## src/rtl/uart_tx_engine.sv

```systemverilog
// UART transmitter: 8N1 or 8E1/8O1 frames, LSB first, with a single-entry hold
// register so one request issued mid-frame is sent back-to-back.
module uart_tx_engine #(
  parameter int unsigned CLKS_PER_BIT = 5208,
  parameter bit          PARITY_EN    = 1'b0,
  parameter bit          PARITY_ODD   = 1'b0
) (
  input  logic       clk,
  input  logic       rst_n,
  input  logic [7:0] tx_data,
  input  logic       tx_start,
  output logic       tx,
  output logic       busy,
  output logic       done,
  output logic       overrun
);

  localparam int unsigned CNT_W = (CLKS_PER_BIT > 2) ? $clog2(CLKS_PER_BIT) : 1;
  localparam logic [CNT_W-1:0] CNT_MAX = CNT_W'(CLKS_PER_BIT - 1);

  typedef enum logic [2:0] {
    S_IDLE,
    S_START,
    S_DATA,
    S_PARITY,
    S_STOP
  } state_t;

  state_t           state, state_nx;
  logic [7:0]       shift, shift_nx;
  logic [2:0]       bit_idx, bit_idx_nx;
  logic [CNT_W-1:0] cnt, cnt_nx;
  logic [7:0]       hold_data, hold_data_nx;
  logic             hold_valid, hold_valid_nx;
  logic             par, par_nx;
  logic             tx_nx, busy_nx, done_nx, overrun_nx;
  logic             bit_end;

  assign bit_end = (cnt == CNT_MAX);

  // Next-state, datapath and registered-output values
  always_comb begin
    state_nx      = state;
    shift_nx      = shift;
    bit_idx_nx    = bit_idx;
    cnt_nx        = cnt;
    hold_data_nx  = hold_data;
    hold_valid_nx = hold_valid;
    par_nx        = par;
    done_nx       = 1'b0;
    overrun_nx    = 1'b0;

    unique case (state)
      S_IDLE: begin
        if (tx_start) begin
          state_nx = S_START;
          shift_nx = tx_data;
          par_nx   = (^tx_data) ^ PARITY_ODD;
          cnt_nx   = '0;
        end
      end
      S_START: begin
        if (bit_end) begin
          cnt_nx     = '0;
          bit_idx_nx = 3'd0;
          state_nx   = S_DATA;
        end else begin
          cnt_nx = cnt + 1'b1;
        end
      end
      S_DATA: begin
        if (bit_end) begin
          cnt_nx   = '0;
          shift_nx = {1'b0, shift[7:1]};
          if (bit_idx == 3'd7) begin
            state_nx = PARITY_EN ? S_PARITY : S_STOP;
          end else begin
            bit_idx_nx = bit_idx + 3'd1;
          end
        end else begin
          cnt_nx = cnt + 1'b1;
        end
      end
      S_PARITY: begin
        if (bit_end) begin
          cnt_nx   = '0;
          state_nx = S_STOP;
        end else begin
          cnt_nx = cnt + 1'b1;
        end
      end
      S_STOP: begin
        if (bit_end) begin
          cnt_nx  = '0;
          done_nx = 1'b1;
          if (hold_valid) begin
            state_nx      = S_START;
            shift_nx      = hold_data;
            par_nx        = (^hold_data) ^ PARITY_ODD;
            hold_valid_nx = 1'b0;
          end else if (tx_start) begin
            state_nx = S_START;
            shift_nx = tx_data;
            par_nx   = (^tx_data) ^ PARITY_ODD;
          end else begin
            state_nx = S_IDLE;
          end
        end else begin
          cnt_nx = cnt + 1'b1;
        end
      end
      default: state_nx = S_IDLE;
    endcase

    // Mid-frame requests go to hold; a hold emptied this cycle can accept one
    if (tx_start && (state != S_IDLE) &&
        !((state == S_STOP) && bit_end && !hold_valid)) begin
      if (!hold_valid_nx) begin
        hold_data_nx  = tx_data;
        hold_valid_nx = 1'b1;
      end else begin
        overrun_nx = 1'b1;
      end
    end

    unique case (state_nx)
      S_START:  tx_nx = 1'b0;
      S_DATA:   tx_nx = shift_nx[0];
      S_PARITY: tx_nx = par_nx;
      default:  tx_nx = 1'b1;
    endcase

    busy_nx = (state_nx != S_IDLE) | hold_valid_nx;
  end

  always_ff @(posedge clk or negedge rst_n) begin
    if (!rst_n) begin
      state      <= S_IDLE;
      shift      <= '0;
      bit_idx    <= '0;
      cnt        <= '0;
      hold_data  <= '0;
      hold_valid <= 1'b0;
      par        <= 1'b0;
      tx         <= 1'b1;
      busy       <= 1'b0;
      done       <= 1'b0;
      overrun    <= 1'b0;
    end else begin
      state      <= state_nx;
      shift      <= shift_nx;
      bit_idx    <= bit_idx_nx;
      cnt        <= cnt_nx;
      hold_data  <= hold_data_nx;
      hold_valid <= hold_valid_nx;
      par        <= par_nx;
      tx         <= tx_nx;
      busy       <= busy_nx;
      done       <= done_nx;
      overrun    <= overrun_nx;
    end
  end

endmodule

```

## config.mk

```make
export PLATFORM = asap7
export DESIGN_NAME = uart_tx_engine
export DESIGN_NICKNAME = d
export VERILOG_FILES = /design/src/rtl/uart_tx_engine.sv
export SDC_FILE = /design/constraint.sdc
export NUM_CORES = 1
export LEC_CHECK = 0
export ABC_CLOCK_PERIOD_IN_PS = 360
export BUFFER_PORTS_ARGS = -buffer_cell BUFx2_ASAP7_75t_R
export CORE_MARGIN = 0.5
export CORE_UTILIZATION = 50
export CORNER = BC
export DETAILED_ROUTE_END_ITERATION = 8
export GPL_ROUTABILITY_DRIVEN = 0
export PLACE_DENSITY = 0.78
export SYNTH_ARGS = -nofsm -noshare
export SYNTH_HDL_FRONTEND = slang
export SYNTH_SLANG_ARGS = --single-unit
```

## constraint.sdc

```tcl
# times in ps, capacitances in fF
create_clock -name clk -period 360 [get_ports clk]
set_input_delay 18 -clock clk [delete_from_list [all_inputs] [get_ports clk]]
set_output_delay 18 -clock clk [all_outputs]
set_load 1 [all_outputs]
```

Word-level counts from Yosys, hierarchy flattened
Cells that the tools add are included.
{ "totals": {"reg_bits": 41, "input_bits": 11, "out_inout_bits": 4, "wordCells": 82} }
{ "op_classes": {"addsub": 2, "eq_ne": 14, "muxes": 33, "n_bitwise": 2, "reduce_logical": 19} }
{ "op_table": {"columns": ["op", "n"], "rows": [
  ["$mux W8", 4],
  ["$mux W3", 9],
  ["$mux W13", 2],
  ["$pmux W13 S2", 1],
  ["$pmux W8 S3", 1],
  ["$reduce_xor A8 Y1", 2],
  ["$pmux W3 S5", 1],
  ["$add A13 B1 Y13 const B", 1],
  ["$eq A13 B13 Y1 const B", 1],
  ["$eq A3 B2 Y1 const B", 4],
  ["$mux W1", 12],
  ["$ne A2 B2 Y1 const B", 5],
  ["$reduce_bool A3 Y1", 3],
  ["$eq A3 B1 Y1 const B", 2],
  ["$eq A3 B3 Y1 const B", 2],
  ["$pmux W3 S2", 1],
  ["$logic_and A1 B1 Y1", 4],
  ["$reduce_and A2 Y1", 2],
  ["$reduce_and A4 Y1", 1],
  ["$reduce_bool A2 Y1", 2],
  ["$reduce_or A4 Y1", 1],
  ["$add A3 B1 Y3 const B", 1],
  ["$logic_not A3 Y1", 1],
  ["$pmux W1 S3", 1],
  ["other kinds (5)", 6]
]} }

Longest topological paths before layout
Gate-level depths: netlist of the first run.
{ "logic_depth": {"ltp_word": 7, "mapped_depth": 10} }

Worst setup path after synthesis of the first run
OpenSTA, ideal clock, no wires.
{ "synth_path": {"path_type": "register to register", "from": "register cnt[1]", "to": "register hold_data[6]", "setup_time_ps": 14.6, "t_arrival_ps": 251.5, "t_required_ps": 345.4, "path_slack_ps": 93.9, "stages_incl_launch_ff": 11, "period_less_slack_ps": 266.1, "cell_sequence": "DFFASRHQNx1 -> BUFx6f -> OR3x1 -> OR5x1 -> OR4x1 -> BUFx6f -> AO221x1 -> BUFx6f -> BUFx12f -> NAND2x1 -> OA21x2"} }
{ "synth_via": {"elab_chain_cells": 6} }
{ "synth_rtl": {"columns": ["item", "line", "rtl"], "rows": [
  ["start, declared", "32", "logic [CNT_W-1:0] cnt, cnt_nx;"],
  ["start signal, assigned", "153", "cnt <= cnt_nx;"],
  ["$eq A13 B13 Y1 *", "39", "assign bit_end = (cnt == CNT_MAX);"],
  ["$logic_and A1 B1 Y1 (2 in series)", "117", "!((state == S_STOP) && bit_end && !hold_valid)) begin"],
  ["$logic_not A1 Y1", "117", null],
  ["$logic_and A1 B1 Y1", "116", "if (tx_start && (state != S_IDLE) &&"],
  ["$reduce_and A2 Y1 (no line) *", null, null],
  ["end signal, assigned", "154", "hold_data <= hold_data_nx;"],
  ["end, declared", "33", "logic [7:0] hold_data, hold_data_nx;"]
]} }
Mark *: on every way between the ends. The rest lies on a longest branch, timed or not.
A chain may end at the register's enable or synchronous reset.

Final worst setup path of the first run
{ "layout_path": {"from": "register cnt[0]", "to": "register hold_data[2]"} }
Same word-level chain as after synthesis.

==> flow_metrics.py, run 1 <==
metrics = {
    "detailed_routing": {
        "vias": 2465,
        "drcViolationCount": 0,
        "viasPerCell": 6.70,
        "wire_per_inst_um": 1.58,
        "wl_um": 583,
        "drt_iter0_drc": 48,
        "drtAntennaViolNets": 0,
        "dr.pass1.iters": 4,
    },
    "setup_path": {
        "crit_type": "flop to flop",
        "path_buf_inv": 0,
        "critPathSlowestCell": "DFFASRHQNx1",
        "crit_chain": "OR3x1 -> OR5x1 -> OR4x1 -> AO221x1 -> NAND2x1 -> OA21x2",
        "critical_path_arrival_ps": 314,
        "rrSetupSlack_ps": 75,
        "cp-start-kind": "flop",
        "r2r-start": "cnt[0]",
        "path_max_fanout": 16,
        "reg2reg_depth": 6,
        "r2r_end": "hold_data[2]",
        "cp-end-kind": "flop",
        "startpoint": "cnt[0]",
        "critPathTopFamily": "simple AND/OR/NAND/NOR gates",
        "slowest_delay_ps": 65,
        "cp.required_ps": 389,
    },
    "grt": {
        "grt_pass1_wl_um": 978,
        "grt_pass1_vias": 2190,
        "grt.total_usage": 0.0861,
        "grt-ovfl-total": 0,
        "grt_max_degree": 42,
    },
    "synth": {
        "syn_area_per_cell_sq_um": 0.147,
        "ys_seq_elements": 41,
        "yosysTopAreaCell": "DFFASRHQNx1",
        "yosys_warnings": 1,
        "yosys-top-cells-area": "DFFASRHQNx1 43%, XNOR2x2 8.0%, AO21x1 4.4%, NAND2x1 4.1%, OA21x2 3.7%",
        "synth_top_area_frac": 0.431,
        "yosysSeqAreaShare": 0.431,
        "syn_area_sq_um": 36.1,
        "synth.distinct_cells": 30,
        "syn_inst": 246,
    },
    "power": {
        "comb_power_share": 0.318,
        "vdd_ir_drop_max_mv": 3.15,
        "intPower_uw": 330,
        "netSwitchingFraction": 0.326,
        "p_switching_uw": 159,
        "p_seq_frac": 0.444,
        "p_per_area_nw_per_um2": 11900,
        "pwr-share-clk": 0.238,
        "leakage_uw": 0.0203,
    },
    "place": {
        "pre_cts_ws_ps": 78.0,
        "portBuffers": 14,
        "dpl.hpwl_um": 426,
    },
    "clock_network": {
        "clk_pin_slew_worst_paths_ps": 31,
        "cts_buffer_depth": 2,
        "insertion_delay_ps": 41,
        "root_buffer": "BUFx2",
        "cts_buffers": 5,
        "h-tree-depth": 2,
        "clock_sinks": 41,
        "cts_tree": "built",
    },
    "sta": {
        "fin_skew_ps": 4.76,
        "clock.fmax_ghz": 3.50,
        "period_needed_ps": 285,
        "slew_viol_final": 0,
        "fin_crit_sh": 0.793,
        "tns_ps": 0,
        "hold_viol_final": 0,
        "setup_viol": 0,
        "slew_headroom": 0.587,
        "timing.final.ws_setup_ps": 74.7,
        "worst_slew_pin_slew_ps": 132,
        "rsz0062_at_grt": "false",
    },
    "min_path": {
        "hp-start": "tx_data[6]",
        "hold_depth": 3,
        "hp-class": "primary input to flop",
        "whs_endpoint": "hold_data[6]",
    },
    "floorplan": {
        "io_pins": 15,
        "initial_core_util": 0.512,
        "dieHeight_um": 9.50,
        "die_x_um": 9.50,
        "rows": 31,
        "die_area_sq_um": 90.2,
        "coreArea_sq_um": 70.5,
    },
    "cells_and_area": {
        "fill_cells": 365,
        "multi_input_area_sq_um": 17.8,
        "regArea_sq_um": 15.5,
        "area_growth_syn_to_layout_pct": 13.5,
        "nets": 316,
        "drive_above_1_share": 0.288,
        "num_antenna_cells": 0,
        "final_cell_mix": "41 x DFFASRHQNx1, 41 x TIEHIx1, 30 x INVx1",
    },
    "job": {
        "drv_cap": 0,
    },
    "status": {
        "status": "finished clean",
    },
}
-- cell usage after synthesis --
cell type and instances:
BUFx2 7, DFFASRHQNx1 41, AND4x1 1, OAI21x1 4
TIEHIx1 1, NOR2x1 8, INVx1 30, XNOR2x2 18
OR5x1 4, NAND2x1 17, XOR2x2 2, NOR3x1 1
AND5x1 2, OR2x2 1, AO31x2 1, MAJx2 1
AO32x1 5, OA21x2 13, BUFx12f 1, AOI21x1 5
AO21x1 18, BUFx6f 4, OAI22x1 7, AO221x1 9
OR4x1 7, AND3x1 8, INVx2 1, OR3x1 10
AND2x2 14, OA211x2 5
-- sequential cells by signal, indices dropped and copies added, names as in the netlist --
signal / count
state: 3
done: 1
shift: 8
hold_valid: 1
bit_idx: 3
cnt: 13
par: 1
tx: 1
overrun: 1
hold_data: 8
busy: 1
-- how the worst max path moves through the flow --
stage / to / slack (ps) / cells past startpoint
5_1_grt: hold_data[2] / 61 / 6
3_3_place_gp: hold_data[3] / 83 / 6
6_report: hold_data[2] / 75 / 6
4_1_cts: hold_data[2] / 73 / 6
2_1_floorplan: hold_data[6] / 94 / 10
3_5_place_dp: hold_data[2] / 78 / 6
-- logic make-up after synthesis --
logic type / share of synthesized area
compound gates: 0.213
flops: 0.431
simple gates: 0.187
xor+xnor: 0.0889
fa+ha+maj: 0.00364
buf+inv: 0.0756
other cells: 0.00121
-- metal layers --
layer | vias up | routed length, um | track usage | share of wire
M6 | 0 | 0 | 0 | 0
M7 | - | 0 | 0 | 0
M3 | 132 | 303 | 0.170 | 0.52
M5 | 0 | 10 | 0.0216 | 0.017
M2 | 1383 | 218 | 0.210 | 0.37
M4 | 18 | 50 | 0.0198 | 0.086
M1 | 932 | - | - | -
-- power by group through the flow --
stage	logic, uW	clock network [uW]	registers [uW]
after floorplan	157	0	209
after global placement	152	0	221
after detailed placement	153	0	222
after CTS	155	118	217
after global routing	162	122	220
final	155	116	217
-- what timing repair did --
item,4_1_cts,5_1_grt
setup buffers,0,0
hold buffers,9,0
resized for setup,0,0
endpoints found under the hold margin,17,0
-- metrics by stage --
step | instances | area [sq um] | power (uW) | utilization | hold WS (ps)
after floorplan | 286 | 37.8 | 366 | - | -7.79
after global placement | 351 | 39.4 | 373 | 0.559 | 37.5
after detailed placement | 351 | 39.4 | 375 | 0.559 | 37.7
after CTS | 368 | 41.0 | 490 | 0.581 | 3.71
after global routing | 368 | 41.0 | 505 | 0.581 | 1.17
final | 368 | 41.0 | 489 | 0.581 | 2.95
-- worst reg2reg max path: stages (launching register included) --
cell	delay [ps]
DFFASRHQNx1	65
OR3x1	33
OR5x1	48
OR4x1	33
AO221x1	57
NAND2x1	21
OA21x2	18
-- layout make-up --
cell class / instances / share of cell area
tie cells: 41 / 0.0438
multi-input cells: 161 / 0.434
well taps: 62 / 0.0441
clock inverters: 1 / 0.00214
inverters: 31 / 0.0335
flip-flops and latches: 41 / 0.379
clock buffers: 7 / 0.0203
repair buffers: 24 / 0.0431
(Power assumes the default switching activity.)
==> inputs of run 2 (changes only) <==
Settings changed: ABC_AREA set to 1, ABC_CLOCK_PERIOD_IN_PS 360 to 280.
Clock period 360 ps to 280 ps, I/O delays scaled along.
==> flow_metrics.py, run 2 <==
metrics = {
    "status": {
        "status": "finished clean",
    },
    "synth": {
        "synth_top_area_frac": 0.357,
        "synthTopCellsByCount": "61 x INVx1, 41 x DFFASRHQNx1, 41 x NAND2x1",
        "yosysTopAreaCell": "DFFASRHQNx1",
        "synth_compound_area_frac": 0.191,
        "yosys-top-cells-area": "DFFASRHQNx1 36%, NAND2x1 8.2%, OAI21x1 7.8%, INVx1 6.1%, XOR2x2 5.9%",
        "syn_area_sq_um": 43.5,
        "yosys.area_share.simple": 0.300,
        "yosys_warnings": 1,
        "synthAdderAreaFrac": 0,
        "syn_area_per_cell_sq_um": 0.134,
        "postSynth.asyncResetShare": 1.00,
        "synthXorXnorAreaFrac": 0.0626,
        "synth.most_common_cell": "INVx1",
        "syn_inst": 325,
        "ys_seq_elements": 41,
        "synth.distinct_cells": 34,
        "synth_comb_area_leader": "simple AND/OR/NAND/NOR gates",
        "yosysSeqAreaShare": 0.357,
        "ys.flop_type": "DFFASRHQNx1",
    },
    "power": {
        "power_uw": 352,
        "vdd_ir_drop_max_mv": 2.74,
        "leakage_uw": 0.0286,
        "p_per_area_nw_per_um2": 7030,
    },
    "sta": {
        "fin_crit_sh": 0.922,
        "hold_viol_final": 0,
        "period_needed_ps": 258,
        "hold_slack_ps": 6.47,
        "setup_viol": 0,
        "slew_viol_final": 0,
        "tns_ps": 0,
        "rsz0062_at_grt": "false",
        "clock.fmax_ghz": 3.87,
        "worst_slew_pin_slew_ps": 140,
        "slew_headroom": 0.562,
        "fin_skew_ps": 4.16,
    },
    "place": {
        "portBuffers": 14,
        "dpl.hpwl_um": 573,
    },
    "grt": {
        "grt-ovfl-total": 0,
        "grt_pass1_wl_mm": 1.28,
        "grt_max_degree": 42,
        "grt.total_usage": 0.0921,
        "grt_pass1_vias": 2828,
    },
    "floorplan": {
        "rows": 34,
        "initial_core_util": 0.510,
        "die_area_sq_um": 107,
        "io_pins": 15,
        "coreArea_sq_um": 85.3,
        "dieHeight_um": 10.3,
        "die_x_um": 10.3,
    },
    "clock_network": {
        "root_buffer": "BUFx2",
        "insertion_delay_ps": 41,
        "clock_sinks": 41,
        "cts_tree": "built",
        "cts_buffer_depth": 2,
        "postCtsSetupRepairBufs": 0,
        "cts_resized": 0,
        "clk_pin_slew_worst_paths_ps": 30,
        "cts_buffers": 5,
        "h-tree-depth": 2,
    },
    "setup_path": {
        "cp.required_ps": 307,
        "cp-end-kind": "flop",
        "crit_type": "flop to flop",
        "r2r-start": "cnt[5]",
        "reg2reg_depth": 10,
        "startpoint": "cnt[5]",
        "cp-start-kind": "flop",
        "critical_path_arrival_ps": 285,
        "r2r_end": "hold_data[5]",
        "rrSetupSlack_ps": 22,
        "path_max_fanout": 8,
    },
    "cells_and_area": {
        "final_common_cell": "INVx1",
        "nets": 412,
        "area_growth_syn_to_layout_pct": 15.1,
        "reg.largest.list": "cnt: 13 flops, hold_data: 8 flops, shift: 8 flops",
        "final_cell_mix": "61 x INVx1, 41 x NAND2x1, 41 x DFFASRHQNx1, 41 x TIEHIx1, 37 x BUFx2",
        "post-route-util": 0.588,
        "largest_reg_flops": 13,
        "num_antenna_cells": 0,
        "regMostFlops": "cnt",
        "drive_above_1_share": 0.254,
    },
    "detailed_routing": {
        "dr.pass1.iters": 4,
        "viasPerCell": 6.15,
        "drt_iter0_drc": 42,
        "vias": 2889,
        "drcViolationCount": 0,
        "drtAntennaViolNets": 0,
        "wire_per_inst_um": 1.59,
        "wl_um": 747,
    },
    "min_path": {
        "hold_depth": 3,
        "whs_endpoint": "state[0]",
        "hp-start": "tx_start",
        "hp-class": "primary input to flop",
    },
    "job": {
        "drv_cap": 0,
    },
}
run 2: cell type report:
type	instances	area (sq um)
Sequential cell	41	15.5
Inverter	69	3.21
Tap cell	68	1.98
Tie cell	41	1.79
Fill cell	450	35.2
Timing Repair Buffer	35	2.61
Clock buffer	8	0.904
Multi-Input combinational cell	208	24.1
run 2: power by group:
group          leakage [uW]  internal (uW)  total (uW)  switching [uW]
clock network      0.000718           77.1         151            73.8
logic                0.0231           19.8        47.3            27.4
registers           0.00471            154         154           0.590
total                0.0286            251         352             102
run 2: cells by family (layout without fill, tap and decap cells):
kind of cell	count (synthesis)	count (layout)
buffers and inverters	75	112
AOI/OAI and AO/OA	72	72
and+or+nand+nor	119	119
xor gates and xnor gates	17	17
DFF	41	41
other	1	41
run 2: stage by stage:
| step | cells | setup slack (ps) | instance area [sq um] |
|---|---|---|---|
| after global routing | 470 | 11.2 | 50.1 |
| after CTS | 470 | 24.4 | 50.1 |
| after floorplan | 365 | 51.5 | 45.3 |
| after global placement | 445 | 32.9 | 48.0 |
| final | 470 | 21.7 | 50.1 |
| after detailed placement | 445 | 29.7 | 48.0 |
run 2: worst max path at each step:
stage / endpoint / cells past startpoint
4_1_cts: hold_data[4] / 10
3_3_place_gp: hold_data[3] / 10
2_1_floorplan: busy / 11
3_5_place_dp: hold_data[4] / 10
6_report: hold_data[5] / 10
5_1_grt: hold_data[6] / 10
run 2: timing repair:
action                                  CTS  global route
endpoints found under the setup margin    0             0
hold buffers                             17             0
endpoints found under the hold margin    25             0
run 2: metal layers:
layer,part of all wire,up-vias,GRT usage,wire [um]
M4,0.054,14,0.0169,40
M1,-,1124,-,-
M3,0.55,127,0.198,408
M2,0.38,1624,0.212,286
M5,0.016,0,0.0179,12
M7,0,-,0,0
M6,0,0,0,0
run 2: critical path, stage by stage (launching register included):
cell         delay, ps
DFFASRHQNx1         60
INVx3               13
NOR2x2              11
NAND2x2             13
NOR3x2              12
NAND2x2             19
NOR2x2              17
AOI21x1             29
NAND2x2             20
OR2x2               34
OAI21x1             13
==> inputs of run 3 (changes only) <==
Settings changed: CORE_ASPECT_RATIO set to 1.25, CORE_UTILIZATION 50 to 31, PLACE_DENSITY 0.78 to 0.57, SKIP_LAST_GASP set to 1.
==> flow_metrics.py, run 3 (synthesized netlist as in run 2, its figures left out) <==
metrics = {
    "status": {
        "status": "finished clean",
    },
    "detailed_routing": {
        "dr.pass1.iters": 3,
        "drt-m2-wl_um": 300,
        "drt_iter0_drc": 44,
        "vias": 2777,
        "wl_m4_um": 21,
        "drtAntennaViolNets": 0,
        "m3_length_um": 466,
        "drcViolationCount": 0,
        "wl_um": 803,
        "viasPerCell": 5.58,
        "wire_per_inst_um": 1.61,
    },
    "place": {
        "portBuffers": 14,
        "dpl.hpwl_um": 629,
        "placed_area_sq_um": 48.8,
        "pre_cts_ws_ps": 30.0,
    },
    "setup_path": {
        "cp.required_ps": 310,
        "critical_path_arrival_ps": 282,
        "rrSetupSlack_ps": 27,
        "crit_top_cell": "NAND2x2",
        "r2r-start": "cnt[5]",
        "crit_chain": "INVx3 -> NOR2x2 -> NAND2x2 -> NOR3x2 -> NAND2x2 -> NOR2x2 -> AOI21x1 -> NAND2x2 -> OR2x2 -> OAI21x1",
        "reg2reg_depth": 10,
        "crit_type": "flop to flop",
        "cp-start-kind": "flop",
        "path_max_fanout": 8,
        "crit_end": "hold_data[1]",
        "cp-end-kind": "flop",
        "critPathSlowestCell": "DFFASRHQNx1",
        "startpoint": "cnt[5]",
        "r2r_end": "hold_data[1]",
        "slowest_delay_ps": 58,
    },
    "cells_and_area": {
        "regMostFlops": "cnt",
        "largest_reg_flops": 13,
        "reg.largest.list": "cnt: 13 flops, hold_data: 8 flops, shift: 8 flops",
        "drive_above_1_share": 0.254,
        "multi_input_area_sq_um": 24.1,
        "final_cell_mix": "61 x INVx1, 41 x NAND2x1, 41 x DFFASRHQNx1, 41 x TIEHIx1, 31 x BUFx2",
        "nets": 412,
        "regArea_sq_um": 15.5,
        "num_antenna_cells": 0,
        "post-route-util": 0.375,
        "area_growth_syn_to_layout_pct": 17.5,
        "design_area_sq_um": 51.1,
        "fill_cells": 663,
        "final_common_cell": "INVx1",
    },
    "power": {
        "power_uw": 376,
        "pwr-share-clk": 0.462,
        "comb_power_share": 0.126,
        "p_per_area_nw_per_um2": 7360,
        "intPower_uw": 273,
        "leakage_uw": 0.0288,
        "p_switching_uw": 103,
        "p_seq_frac": 0.411,
        "netSwitchingFraction": 0.275,
        "vdd_ir_drop_max_mv": 2.59,
    },
    "clock_network": {
        "root_buffer": "BUFx4",
        "insertion_delay_ps": 43,
        "cts_buffers": 5,
        "cts_tree": "built",
        "postCtsSetupRepairBufs": 0,
        "clk_pin_slew_worst_paths_ps": 18,
        "h-tree-depth": 2,
        "cts_buffer_depth": 2,
        "clock_sinks": 41,
    },
    "floorplan": {
        "die_area_sq_um": 165,
        "initial_core_util": 0.319,
        "coreArea_sq_um": 136,
        "die_x_um": 11.6,
        "rows": 48,
        "io_pins": 15,
        "dieHeight_um": 14.2,
    },
    "sta": {
        "hold_viol_final": 0,
        "rsz0062_at_grt": "false",
        "slew_viol_final": 0,
        "tns_ps": 0,
        "worst_slew_pin_slew_ps": 143,
        "fin_crit_sh": 0.903,
        "period_needed_ps": 253,
        "setup_viol": 0,
        "timing.final.ws_setup_ps": 27.3,
        "fin_skew_ps": 2.33,
        "slew_headroom": 0.553,
        "clock.fmax_ghz": 3.96,
    },
    "grt": {
        "grt-ovfl-total": 0,
        "grt.total_usage": 0.0644,
        "grt_max_degree": 42,
        "grt_pass1_wl_mm": 1.32,
        "grt_pass1_vias": 2721,
    },
    "job": {
        "drv_cap": 0,
    },
    "min_path": {
        "hp-class": "primary input to async pin",
    },
}
-- run 3: cell count changes in the layout (fill, tap and decap cells not counted) --
cell	before	now
BUFx2	37	31
BUFx12	2	1
BUFx4	0	5
BUFx8	0	2
-- run 3: worst max-delay path, delay by kind of cell (launching register included) --
kind	cells	cell delay, ps
flops	1	58
simple gates	7	124
buf+inv	1	13
compound gates	2	41
-- run 3: power groups by stage --
stage	Combinational (uW)	Clock (uW)	Sequential [uW]
5_1_grt	50.0	183	155
2_1_floorplan	30.0	0	159
4_1_cts	47.3	177	155
3_5_place_dp	42.4	0	159
6_report	47.5	174	155
3_3_place_gp	42.1	0	159
-- run 3: final cells by class --
class / count / area share
Multi-Input combinational cell: 208 / 0.471
Sequential cell: 41 / 0.304
Inverter: 69 / 0.0627
Tap cell: 96 / 0.0548
Timing Repair Buffer: 35 / 0.0511
Tie cell: 41 / 0.0351
Clock buffer: 8 / 0.0214
-- run 3: what timing repair did --
item | in CTS | in global routing
hold buffers | 16 | 1
gates resized for setup | 0 | 0
endpoints found under the hold margin | 14 | 3
-- run 3: how the worst min path moves through the flow --
| stage | from | to | slack (ps) | cells past startpoint |
|---|---|---|---|---|
| 3_3_place_gp | tx_data[4] | hold_data[4] | 31 | 3 |
| 4_1_cts | rst_n | bit_idx[1] | 0.07 | 1 |
| 6_report | rst_n | bit_idx[1] | 8 | 2 |
| 3_5_place_dp | tx_data[4] | hold_data[4] | 32 | 3 |
| 5_1_grt | tx_data[5] | hold_data[5] | 8 | 5 |
| 2_1_floorplan | rst_n | tx | -12 | 0 |
-- run 3: stage by stage --
step | instances | hold WS (ps)
2_1_floorplan | 365 | -11.8
3_3_place_gp | 473 | 31.4
3_5_place_dp | 473 | 31.9
4_1_cts | 497 | 0.0737
5_1_grt | 498 | 7.94
6_report | 498 | 7.85
-- run 3: metal layers --
metal / vias to the layer above / share of wire / GRT usage
M7: - / 0 / 0
M6: 0 / 0 / 0
M5: 0 / 0.019 / 0.0169
M4: 10 / 0.026 / 0.0133
M3: 52 / 0.58 / 0.150
M2: 1591 / 0.37 / 0.129
M1: 1124 / - / -
